[config.mk]
export PLATFORM = asap7
export DESIGN_NAME = addsub_arbiter
export DESIGN_NICKNAME = d
export VERILOG_FILES = /design/src/rtl/addsub_arbiter.sv
export SDC_FILE = /design/constraint.sdc
export NUM_CORES = 1
export LEC_CHECK = 0
export ABC_CLOCK_PERIOD_IN_PS = 350
export BUFFER_PORTS_ARGS = -buffer_cell BUFx3_ASAP7_75t_R
export CAP_MARGIN = 30
export CORE_MARGIN = 1
export CORE_UTILIZATION = 40
export CORNER = TC
export CTS_BUF_LIST = BUFx8_ASAP7_75t_R
export DETAILED_ROUTE_END_ITERATION = 10
export PLACE_DENSITY_LB_ADDON = 0.08
export SLEW_MARGIN = 10
export SYNTH_ARGS = -nofsm -noshare
export SYNTH_HDL_FRONTEND = slang
export SYNTH_SLANG_ARGS = --single-unit
[constraint.sdc]
# times in ps, capacitances in fF
create_clock -name clk -period 350 [get_ports clk]
set_input_delay 52.5 -clock clk [delete_from_list [all_inputs] [get_ports clk]]
set_output_delay 52.5 -clock clk [all_outputs]
set_load 2 [all_outputs]
[src/rtl/addsub_arbiter.sv]
// addsub_arbiter: round-robin sharing of one FP addsub unit among NREQ requesters,
// with a watchdog that aborts a hung operation and reports err.
module addsub_arbiter #(
    parameter int NREQ    = 4,
    parameter int TIMEOUT = 16
) (
    input  logic                 clk,
    input  logic                 rst,
    input  logic [NREQ-1:0]      req,
    input  logic [NREQ-1:0]      mode_in,
    input  logic [32*NREQ-1:0]   op1_in,
    input  logic [32*NREQ-1:0]   op2_in,
    output logic [NREQ-1:0]      grant,
    output logic [NREQ-1:0]      done,
    output logic [31:0]          result,
    output logic                 overflow,
    output logic                 err,
    output logic                 busy,
    output logic                 add_start,
    output logic                 mode,
    output logic [31:0]          op1,
    output logic [31:0]          op2,
    input  logic [31:0]          add_result,
    input  logic                 add_done,
    input  logic                 add_overflow
);
    localparam int LW = $clog2(NREQ);
    typedef enum logic [1:0] {IDLE, ISSUE, WAIT, RESP} state_t;
    state_t state, state_n;
    logic [LW-1:0] last, sel, gidx;
    logic found;
    logic [7:0] cnt;
    logic timeout;
    assign timeout = cnt == 8'(TIMEOUT - 1);
    // first requester after the previous winner, wrapping modulo NREQ
    always_comb begin
        sel = last;
        found = 1'b0;
        for (int k = 1; k <= NREQ; k++) begin
            if (!found && req[LW'((int'(last) + k) % NREQ)]) begin
                sel = LW'((int'(last) + k) % NREQ);
                found = 1'b1;
            end
        end
    end
    always_comb begin
        state_n = state;
        case (state)
            IDLE:    state_n = found ? ISSUE : IDLE;
            ISSUE:   state_n = WAIT;
            WAIT:    state_n = (add_done || timeout) ? RESP : WAIT;
            default: state_n = IDLE;
        endcase
    end
    always_ff @(posedge clk) begin
        if (rst) begin
            state     <= IDLE;
            grant     <= '0;
            done      <= '0;
            result    <= '0;
            overflow  <= 1'b0;
            err       <= 1'b0;
            busy      <= 1'b0;
            add_start <= 1'b0;
            mode      <= 1'b0;
            op1       <= '0;
            op2       <= '0;
            last      <= LW'(NREQ - 1);
            gidx      <= '0;
            cnt       <= '0;
        end else begin
            state     <= state_n;
            busy      <= state_n != IDLE;
            add_start <= state_n == ISSUE;
            done      <= '0;
            case (state)
                IDLE: if (found) begin
                    gidx  <= sel;
                    grant <= NREQ'(1) << sel;
                    mode  <= mode_in[sel];
                    op1   <= op1_in[32*int'(sel) +: 32];
                    op2   <= op2_in[32*int'(sel) +: 32];
                end
                ISSUE: cnt <= '0;
                WAIT: begin
                    cnt <= cnt + 8'd1;
                    // a completion in the final watchdog cycle still counts as success
                    if (add_done) begin
                        result   <= add_result;
                        overflow <= add_overflow;
                        err      <= 1'b0;
                        done     <= NREQ'(1) << gidx;
                    end else if (timeout) begin
                        result   <= '0;
                        overflow <= 1'b0;
                        err      <= 1'b1;
                        done     <= NREQ'(1) << gidx;
                    end
                end
                default: begin
                    last  <= gidx;
                    grant <= '0;
                end
            endcase
        end
    end
endmodule

# Word-level counts from Yosys, hierarchy flattened
# Index checks and enable logic that the tools add are counted.
# Widths: inputs -> output; s select.
# classes
n_mux	36
bitwise_logic	2
n_eq_ne	5
shifts	4
n_lt_le_gt_ge	5
reduce_logical	17
addsub	5
n_div	0
multipliers	0
# op_table
operator	n
$shiftx 128x8->32	2
$mux 32	2
$mux 1	19
$lt 2x4->1 const B	4
$pmux 8 s2	1
$mux 4	3
$bmux 1 s2	5
$add 8x1->8 const B	1
$eq 8x4->1 const B	1
$mux 2	4
$pmux 4 s2	1
$shl 1x2->4 const A	2
$pmux 2 s3	1
$reduce_and 2->1	3
$reduce_bool 2->1	3
$add 2x1->2 const B	2
$add 2x2->2 const B	2
$eq 2x1->1 const B	2
$reduce_or 2->1	2
$logic_and 1x1->1	3
$logic_not 1->1	3
$lt 2x3->1 const B	1
$reduce_or 3->1	1
$eq 2x2->1 const B	1
other kinds (4)	5
# word_totals
input_bits	300
wordCells	88
romBits	0
ram_bits	0
latchBits	0
memories	0
output_inout_bits	109
ff_bits	123

# Depth between registers and ports, before layout
# Gate-level depths: netlist of the first run.
# logic_depth
ltp_word	17
depth_mapped	7
ltp_nobuf	5

# Worst setup path after synthesis of the first run
# Ideal clock, no wire load.
# synth_path
path_kind	reg2reg
startpoint	register cnt[0]
endpoint	register done[3]
required_time_ps	334.3
path_stages_with_launch	7
slack_ps	59.8
arrival_time_ps	274.5
path_cell_list	DFFHQNx1 > OR4x1 > BUFx6f > OR5x1 > AO21x2 > OR4x2 > INVx2
# synth_via
elab_chain_cells	3
# synth_rtl
element	line_no	source
start: declaration	32	logic [7:0] cnt;
start signal: assignment	86	cnt <= cnt + 8'd1;
$eq 8x4->1	34	assign timeout = cnt == 8'(TIMEOUT - 1);
$mux 4	93	end else if (timeout) begin
$mux 4	88	if (add_done) begin
end signal: assignment	92	done <= NREQ'(1) << gidx;
end signal: assignment	97	done <= NREQ'(1) << gidx;
end: declaration	14	output logic [NREQ-1:0] done,
# Every way passes these cells.
# A chain may end at the register's enable or synchronous reset.

# Worst setup path in the final report of the first run
# layout_path
startpoint	register last[0]
endpoint	register op2[18]
# layout_via
elab_chain_cells	15
word_cells_on_any_way	32
# layout_rtl
element	line_no	source
start: declaration	30	logic [LW-1:0] last, sel, gidx;
start signal: assignment	68	last <= LW'(NREQ - 1);
start signal: assignment	101	last <= gidx;
$add 2x1->2	40, 41	
$bmux 1 s2	40	if (!found && req[LW'((int'(last) + k) % NREQ)]) begin
$mux 1 (not written as such) (2 in series)	40	
$mux 1	40	
$logic_not 1->1	40	
$logic_and 1x1->1	40	
$mux 1	40	
$logic_not 1->1	40	
$logic_and 1x1->1	40	
$mux 1	40	
$logic_not 1->1	40	
$logic_and 1x1->1	40	
$mux 2 or $mux 1 (tied branches)	40	
$shiftx 128x8->32 or $reduce_and 2->1 (tied branches)	--	
end signal: assignment	82	op2 <= op2_in[32*int'(sel) +: 32];
end: declaration	22	output logic [31:0] op2,
# Parallel ways exist; a longest one is shown, timed or not. The select of a mux whose other input is x is not followed.

==> results.yml, run 1 <==
die:
  io_pins: 409
  dieHeight_um: 18.29
  rows: 60
  die_w_um: 18.29
  core_area_um2: 263.3
  start_util_pct: 40.33
  dieArea_um2: 334.7
logic_synthesis:
  synth_common_cells: "AND3x1, INVx1, DFFHQNx1"
  synth-warning-count: 1
  synthesis.nets: 1102
  yosysMostFrequentCell: "AND3x1"
  synthTopCellsByArea: "DFFHQNx1, AO211x2, AND3x1"
  yosys.area.top_type: "DFFHQNx1"
  syn_inst: 802
  ys.flop_type: "DFFHQNx1"
  yosysTopAreaCellShare_pct: 33.77
  async_flop_share_pct: 0
  ys_seq_area_share_pct: 33.77
  synth_seq_cells: 123
  synth.distinct_cells: 33
  syn_area_um2: 106.2
  syn_avg_cell_area_um2: 0.1324
global_route:
  grt_start_max_net_pins: 76
  grt_pass1_wl_mm: 5.011
  grt_pass1_vias: 9206
  grtUsageTotal_pct: 11.71
  overflow: 0
timing:
  slew_viol_final: 0
  finalClockSkew_ps: 6.230
  hold_viol_final: 0
  max_freq_mhz: 3184
  slew_headroom_pct: 52.50
  finalCriticalPeriod_ps: 314.0
  tightest_slew_ps: 152.0
  grt_setup_unrepaired: "false"
  setup_tns_ps: 0
  fin_crit_sh_pct: 89.72
  setup_viol: 0
  setup_ws_ps: 35.96
detailed_routing:
  drt_pre_antenna_iters: 5
  wl_m2_mm: 1.129
  wl_mm: 3.402
  drc: 0
  m4_length_um: 531
  dr.first_iter.drc_count: 394
  vias_per_cell: 7.753
  vias: 10070
  drtAntennaViolNets: 0
  routed-wl-m3_mm: 1.330
  wl_per_cell_um: 2.619
clock_network:
  post_cts.repair.setup_buffers: 0
  cts_tree: "built"
  cts_max_path_buffers: 2
  cts_max_level: 4
  cts_root_buffer: "BUFx8"
  holdBufCountCts: 0
  cts.sinks: 123
  clkTransAtPathRegs_ps: 20
  cts_made_buffers: 17
  cts_resized: 0
  clk_latency_ps: 66
pwr:
  finalPower_w: 0.001615
  p_per_area_nw_per_um2: 10970
  p_leak_nw: 132.5
  vdd_drop_max_mv: 4.333
worst_setup_path:
  cp-start-kind: "register"
  cpPeakStageDelay_ps: 68
  critical_path.max_fanout: 60
  cp.required_ps: 401
  critical_path_class: "register to register"
  worstPathCellList: "AO221x2 > NAND2x1 > BUFx6f > AO221x1 > AO32x1"
  crit_slowest_cell: "DFFHQNx1"
  reg2reg_setup_slack_ps: 36
  cp-end-kind: "register"
  arrival_ps: 365
layout:
  area_delta_synth_final_pct: 38.59
  num_antenna_cells: 0
  fin_nets: 1466
  drive_gt1_share_pct: 48.60
  fillers: 1413
placed_design:
  place_congestion: 0.5610
  portBuffers: 408
  dp_slack_ps: 48.74
  hpwl_mm: 2.453
worst_hold_path:
  hp-class: "primary input to register"
run:
  cap_violations: 0
run_status:
  status: "complete, no violations"
## cell type report
class / instances / area (µm²) / share of cell area, %
inverter: 129 / 5.657 / 3.843
multi-input combinational: 454 / 57.30 / 38.93
clock buffer: 17 / 2.974 / 2.021
timing repair buffer: 441 / 39.05 / 26.53
clock inverter: 15 / 2.843 / 1.932
tap: 120 / 3.499 / 2.377
sequential: 123 / 35.87 / 24.37
## report_power, final
| group | leakage, nW | total, W | switching, W | internal, W |
|---|---|---|---|---|
| Combinational | 99.0 | 0.000642 | 0.000310 | 0.000332 |
| Clock | 6.03 | 0.000401 | 0.000209 | 0.000192 |
| Sequential | 27.5 | 0.000572 | 0.0000283 | 0.000543 |
## stage by stage
stage	instance area [µm²]	std cells	util [%]	hold slack, ps
after CTS	146.6	1291	55.68	2.124
after floorplan	106.2	802	-	59.46
after global placement	140.8	1259	53.47	63.30
final	147.2	1299	55.90	4.561
after global routing	147.2	1299	55.90	0.06413
after detailed placement	140.8	1259	53.47	63.87
## placed cells by master (no fill, tap or decap)
cell type     count
OR5x1             2
INVx8             2
XNOR2x2           1
OA211x2           5
OR4x2             2
CKINVDCx5p33      4
OAI22x1           2
CKINVDCx6p67      2
AO221x2           1
AO21x1            4
NAND3x1           1
INVx1           129
NAND2x1           7
BUFx3           423
AO211x2          64
AOI21x1           6
OR3x1            13
BUFx8            17
OR2x2             2
AND4x1            4
BUFx2             8
INVx4             2
AO221x1          66
AO32x1          100
AND2x2           10
INVx2             1
INVx3             2
OR4x1             3
OA21x2           12
AO21x2            2
AOI211x1          1
XOR2x2            1
OAI21x1           2
AND3x1          134
BUFx6f           10
NOR3x1            1
DFFHQNx1        123
NOR2x1            7
AOI221x1          1
INVx5             2
## final timing paths
kind	from	end	cells after the start
setup / recovery	last[0]$_SDFFE_PP1N_	op2[18]$_SDFFE_PP0P_	5
hold reg to reg	op2[14]$_SDFFE_PP0P_	op2[14]$_SDFFE_PP0P_	2
setup reg to reg	last[0]$_SDFFE_PP1N_	op2[18]$_SDFFE_PP0P_	5
hold / removal	add_result[14]	result[14]$_SDFFE_PP0P_	2
## cell families (layout without fill, tap and decap cells)
| kind of cell | Yosys count | after routing | synth area share [%] |
|---|---|---|---|
| XOR/XNOR | 2 | 2 | 0.3020 |
| AND/OR/NAND/NOR | 186 | 186 | 15.66 |
| flip-flops | 123 | 123 | 33.77 |
| buffers and inverters | 225 | 602 | 12.30 |
| AO/OA/AOI/OAI | 266 | 266 | 37.96 |
## metal layers
metal  vias to the layer above  track usage [%]
M7                           -                0
M6                           0                0
M5                           4            8.838
M4                         291            7.713
M3                         858            18.66
M2                        5151            23.83
M1                        3767                -
## flip-flops by register name (all words and copies together), names as in the netlist
signal / cells
op1: 32
op2: 32
result: 32
cnt: 8
done: 4
grant: 4
gidx: 2
last: 2
state: 2
add_start: 1
busy: 1
err: 1
mode: 1
overflow: 1
## worst max-delay path: cells and delay by family, from the launching register on
family                 cells  cell delay (ps)
AOI/OAI and AO/OA          3              129
DFF                        1               68
buffers and inverters      1               36
and+or+nand+nor            1               25
Note: power is estimated with default switching activity, not from simulation.
==> inputs of run 2 (changes only) <==
Settings changed: ABC_AREA from default to 1.
==> results.yml, run 2 <==
worst_setup_path:
  crit_start: "last[0]$_SDFFE_PP1N_"
  arrival_ps: 411
  cp-end-kind: "register"
  crit_buf_inv: 5
  cpPeakStageDelay_ps: 53
  cp.required_ps: 407
  cp-start-kind: "register"
  critical_path.max_fanout: 12
  r2r-start: "last[0]$_SDFFE_PP1N_"
  cp_top_family: "buffers and inverters"
  worstPathCellList: "BUFx6f > BUFx6f > OAI21x1 > NOR2x1 > BUFx3 > AOI21x1 > OAI21x1 > BUFx6f > BUFx6f > NAND3x1 > AOI21x1 > NOR2x1 > AOI21x1"
  r2r_end: "op1[0]$_SDFFE_PP0P_"
  reg2reg_setup_slack_ps: -4
  crit_slowest_cell: "DFFHQNx1"
  critical_path_class: "register to register"
  cp.depth: 13
  endpoint: "op1[0]$_SDFFE_PP0P_"
  r2r_cells: 13
  crit_top_cell: "BUFx6f"
clock_network:
  clkTransAtPathRegs_ps: 19
  clk_latency_ps: 66
  cts_tree: "built"
  cts.sinks: 123
  cts_root_buffer: "BUFx8"
  cts_made_buffers: 17
  cts_max_level: 4
  cts_max_path_buffers: 2
timing:
  hold_viol_final: 0
  finalClockSkew_ps: 5.020
  fin_crit_sh_pct: 101.1
  tightest_slew_ps: 134.6
  slew_headroom_pct: 57.93
  setup_viol: 10
  slew_viol_final: 0
  finalCriticalPeriod_ps: 353.8
  setup_ws_ps: -3.784
  max_freq_mhz: 2827
  hold_ws_ps: 20.57
  grt_setup_unrepaired: "true"
logic_synthesis:
  yosysMostFrequentCell: "AOI21x1"
  synthesis.nets: 1468
  yosys.area.top_type: "DFFHQNx1"
  synth_xor_area_share_pct: 0.2259
  yosys.area_share.adder_pct: 0
  synthTopCellsByArea: "DFFHQNx1, AOI21x1, NAND3x1"
  syn_avg_cell_area_um2: 0.1215
  async_flop_share_pct: 0
  ys_seq_area_share_pct: 25.26
  yosysTopAreaCellShare_pct: 25.26
  synth.distinct_cells: 28
  synth-simple-area-share_pct: 25.48
  synth-warning-count: 1
  ys.flop_type: "DFFHQNx1"
  syn_inst: 1168
  synth_comb_area_leader: "compound AO/OA/AOI/OAI gates"
  syn_area_um2: 142.0
  synth_compound_area_share_pct: 37.30
  synth_seq_cells: 123
  synth_common_cells: "AOI21x1, INVx1, OAI21x1"
layout:
  post-route-util_pct: 55.69
  area_delta_synth_final_pct: 37.34
  fin_nets: 1906
  mostFrequentLayoutCells: "BUFx3, AOI21x1, INVx1"
  final_common_cell: "BUFx3"
  num_antenna_cells: 0
  largest_registers: "op1 x32, op2 x32, result x32"
  drive_gt1_share_pct: 38.73
  fillers: 1938
run_status:
  status: "finished, violations left"
  violations: "setup timing"
die:
  start_util_pct: 40.55
  dieHeight_um: 20.84
  die_w_um: 20.84
  core_area_um2: 350.1
  dieArea_um2: 434.3
  io_pins: 409
  rows: 69
pwr:
  internal_power_w: 0.001363
  p_per_area_nw_per_um2: 12370
  p_comb_share_pct: 58.3
  vdd_drop_max_mv: 4.069
  p_sw_share_pct: 43.46
  clkPwrFrac_pct: 16.6
  p_leak_nw: 181.3
  p_seq_share_pct: 25.1
  p_switching_w: 0.001048
  finalPower_w: 0.002411
global_route:
  grt_pass1_wl_mm: 6.154
  grt_pass1_vias: 11840
  grt_start_max_net_pins: 73
  overflow: 0
  grtUsageTotal_pct: 11.29
detailed_routing:
  wl_mm: 4.106
  dr.first_iter.drc_count: 107
  m4_length_um: 497
  drtAntennaViolNets: 0
  routed-wl-m3_mm: 1.806
  vias_per_cell: 6.917
  vias: 12150
  drt_pre_antenna_iters: 3
  drc: 0
  wl_per_cell_um: 2.337
  wl_m2_mm: 1.516
placed_design:
  place_congestion: 0.5700
  hpwl_mm: 3.245
  portBuffers: 408
worst_hold_path:
  hp-class: "primary input to register"
run:
  cap_violations: 0
-- run 2: worst min path at each step --
stage | startpoint | endpoint | cells past startpoint
3_3_place_gp | gidx[1]$_SDFFE_PP0P_ | done[1]$_SDFF_PP0_ | 1
5_1_grt | add_result[26] | result[26]$_SDFFE_PP0P_ | 4
6_report | op2_in[113] | op2[17]$_SDFFE_PP0P_ | 5
2_1_floorplan | gidx[1]$_SDFFE_PP0P_ | done[0]$_SDFF_PP0_ | 1
3_5_place_dp | gidx[1]$_SDFFE_PP0P_ | done[0]$_SDFF_PP0_ | 1
4_1_cts | add_overflow | overflow$_SDFFE_PP0P_ | 4
-- run 2: cell type report --
cell class / count / area, µm² / area share [%]
tap: 138 / 4.024 / 2.064
timing repair buffer: 527 / 52.04 / 26.69
sequential: 123 / 35.87 / 18.40
multi-input combinational: 765 / 90.00 / 46.16
clock buffer: 17 / 2.974 / 1.525
clock inverter: 15 / 2.449 / 1.256
inverter: 172 / 7.625 / 3.911
-- run 2: tightest hold or removal path, cell delays in order --
cell	delay, ps
BUFx3	14
OAI21x1	7
AOI21x1	8
NOR2x1	10
AOI21x1	9
-- run 2: metal layers --
layer | track usage [%] | up-vias | share of wire [%]
M7 | 0 | - | 0
M6 | 0 | 0 | 0
M5 | 4.883 | 0 | 7.0
M4 | 5.306 | 263 | 12
M3 | 20.40 | 810 | 44
M2 | 25.10 | 6302 | 37
M1 | - | 4779 | -
-- run 2: cell families (layout without fill, tap and decap cells) --
| kind of cell | after synthesis | after routing |
|---|---|---|
| xor+xnor | 2 | 2 |
| compound gates | 464 | 464 |
| simple gates | 299 | 299 |
| buf+inv | 280 | 731 |
| flops | 123 | 123 |
-- run 2: power by group through the flow --
stage	sequential [W]	combinational (W)	clock (W)
after floorplan	0.000614	0.000957	0
after global placement	0.000620	0.00133	0
after detailed placement	0.000620	0.00133	0
after CTS	0.000605	0.00136	0.000407
after global routing	0.000609	0.00147	0.000421
final	0.000605	0.00141	0.000400
-- run 2: stage by stage --
step                TNS [ps]  instances  cell area [µm²]  setup slack [ps]
finish                -14.16       1757            195.0            -3.784
global route          -732.9       1757            195.0            -15.66
floorplan                  0       1168            142.0            0.5610
global placement      -32.20       1711            185.6            -3.129
detailed placement    -195.9       1711            185.6            -6.971
CTS                   -10.02       1749            192.2            -3.744
-- run 2: what timing repair did --
action	in CTS	in global routing
cloned	3	5
pin swaps	2	9
setup buffers	3	3
hold buffers	0	0
endpoints found under the setup margin	55	69
resized for setup	13	35
==> inputs of run 3 (changes only) <==
Settings changed: CORE_UTILIZATION 40 to 30.
==> results.yml, run 3 (synthesis gave the netlist of run 2 again) <==
worst_setup_path:
  cp-end-kind: "register"
  crit_slowest_cell: "DFFHQNx1"
  cp-start-kind: "register"
  cpPeakStageDelay_ps: 53
  critical_path.max_fanout: 6
  critical_path_class: "register to register"
  arrival_ps: 409
  cp.required_ps: 404
  crit_top_cell: "AOI21x1"
  worstPathCellList: "BUFx6f > XOR2x2 > OAI21x1 > NAND2x2 > NOR2x1 > BUFx3 > AOI21x1 > AOI21x1 > BUFx6f > BUFx4 > AOI21x1 > NOR2x1 > AOI21x1"
pwr:
  finalPower_w: 0.002491
  p_leak_nw: 189.7
  vdd_drop_max_mv: 4.342
  p_per_area_nw_per_um2: 12430
global_route:
  grt_pass1_vias: 11730
  grtUsageTotal_pct: 9.852
  grt_pass1_wl_mm: 6.812
  grt_start_max_net_pins: 73
  overflow: 0
placed_design:
  hpwl_mm: 3.715
  place_congestion: 0.5602
  portBuffers: 408
timing:
  grt_setup_unrepaired: "true"
  setup_tns_ps: -26.80
  slew_headroom_pct: 55.73
  finalClockSkew_ps: 4.835
  setup_ws_ps: -4.390
  setup_viol: 14
  finalCriticalPeriod_ps: 354.4
  max_freq_mhz: 2822
  tightest_slew_ps: 141.7
  slew_viol_final: 0
  fin_crit_sh_pct: 101.3
  hold_viol_final: 0
run_status:
  violations: "setup timing"
  status: "finished, violations left"
clock_network:
  cts_root_buffer: "BUFx8"
  cts_max_path_buffers: 2
  cts_made_buffers: 17
  cts.sinks: 123
  holdBufCountCts: 0
  clkTransAtPathRegs_ps: 20
  clk_latency_ps: 67
  cts_tree: "built"
  cts_max_level: 4
die:
  dieHeight_um: 23.75
  start_util_pct: 30.28
  die_w_um: 23.75
  core_area_um2: 468.9
  rows: 80
  io_pins: 409
  dieArea_um2: 564.2
layout:
  fin_nets: 1929
  largest_registers: "op1 x32, op2 x32, result x32"
  mostFrequentLayoutCells: "BUFx3, AOI21x1, INVx1"
  area_delta_synth_final_pct: 41.15
  num_antenna_cells: 0
  final_common_cell: "BUFx3"
  fillers: 2433
  drive_gt1_share_pct: 40.19
  register_area_um2: 35.87
  multi_input_area_um2: 91.31
run:
  cap_violations: 0
detailed_routing:
  wl_mm: 4.732
  wl_per_cell_um: 2.626
  vias_per_cell: 6.745
  drt_pre_antenna_iters: 4
  drc: 0
  drtAntennaViolNets: 0
  dr.first_iter.drc_count: 207
  vias: 12160
worst_hold_path:
  hp-class: "primary input to register"
[run 3: cell types whose count changed in the layout (fill, tap and decap cells not counted), moves of 3 or more]
| cell | previous run | this run |
|---|---|---|
| INVx6 | 6 | 3 |
| BUFx3 | 453 | 469 |
| NAND3x2 | 1 | 12 |
| BUFx6f | 55 | 52 |
| BUFx12f | 11 | 20 |
| NAND3x1 | 131 | 120 |
| INVx8 | 1 | 4 |
[run 3: critical path: cells and delay by family, from the launching register on]
kind | cells | cell delay, ps
buffers and inverters | 4 | 111
AOI/OAI and AO/OA | 5 | 77
and+or+nand+nor | 3 | 57
xor gates and xnor gates | 1 | 41
DFF | 1 | 53
[run 3: final cells by class]
cell class | count | area share [%]
clock buffers | 17 | 1.484
inverters | 172 | 3.805
well taps | 160 | 2.328
multi-input cells | 765 | 45.57
flip-flops and latches | 123 | 17.90
repair buffers | 550 | 27.58
clock inverters | 15 | 1.331
[run 3: power by group]
part | switching, W | internal (W) | total (W)
Sequential | 0.0000473 | 0.000558 | 0.000605
Combinational | 0.000821 | 0.000645 | 0.00147
Clock | 0.000223 | 0.000197 | 0.000419
Total | 0.00109 | 0.00140 | 0.00249
[run 3: repair_timing]
action / CTS / global route
gates resized for setup: 14 / 64
gates cloned: 4 / 6
setup buffers: 1 / 22
endpoints found under the setup margin: 21 / 69
pin swaps: 1 / 17
[run 3: path summary, 6_finish.rpt]
path                                            from                   end  slack, ps  cells past startpoint
worst max register to register  last[0]$_SDFFE_PP1N_  op1[25]$_SDFFE_PP0P_         -4                     13
worst min register to register  gidx[1]$_SDFFE_PP0P_    done[0]$_SDFF_PP0_         62                      1
worst min-delay path                      op2_in[98]   op2[2]$_SDFFE_PP0P_         19                      5
worst max-delay path            last[0]$_SDFFE_PP1N_  op1[25]$_SDFFE_PP0P_         -4                     13
[run 3: stage by stage]
step                      hold slack (ps)  setup slack (ps)  instance area [µm²]  utilization [%]  cells
final                               18.82            -4.390                200.4            42.74   1802
after floorplan                     58.55            0.5610                142.0                -   1168
after detailed placement            63.43            -6.040                186.7            39.83   1738
after global routing                14.26            -17.13                200.4            42.74   1802
after global placement              63.18            -6.037                186.7            39.83   1738
after CTS                           13.29            -2.221                193.4            41.25   1775
[run 3: layer usage]
metal  track usage, %  wire length, µm  up-vias
M4              4.785              489      235
M3              17.54             2062      672
M6                  0                0        0
M2              21.95             1853     6428
M1                  -                -     4816
M5              4.505              326        4
M7                  0                0        -
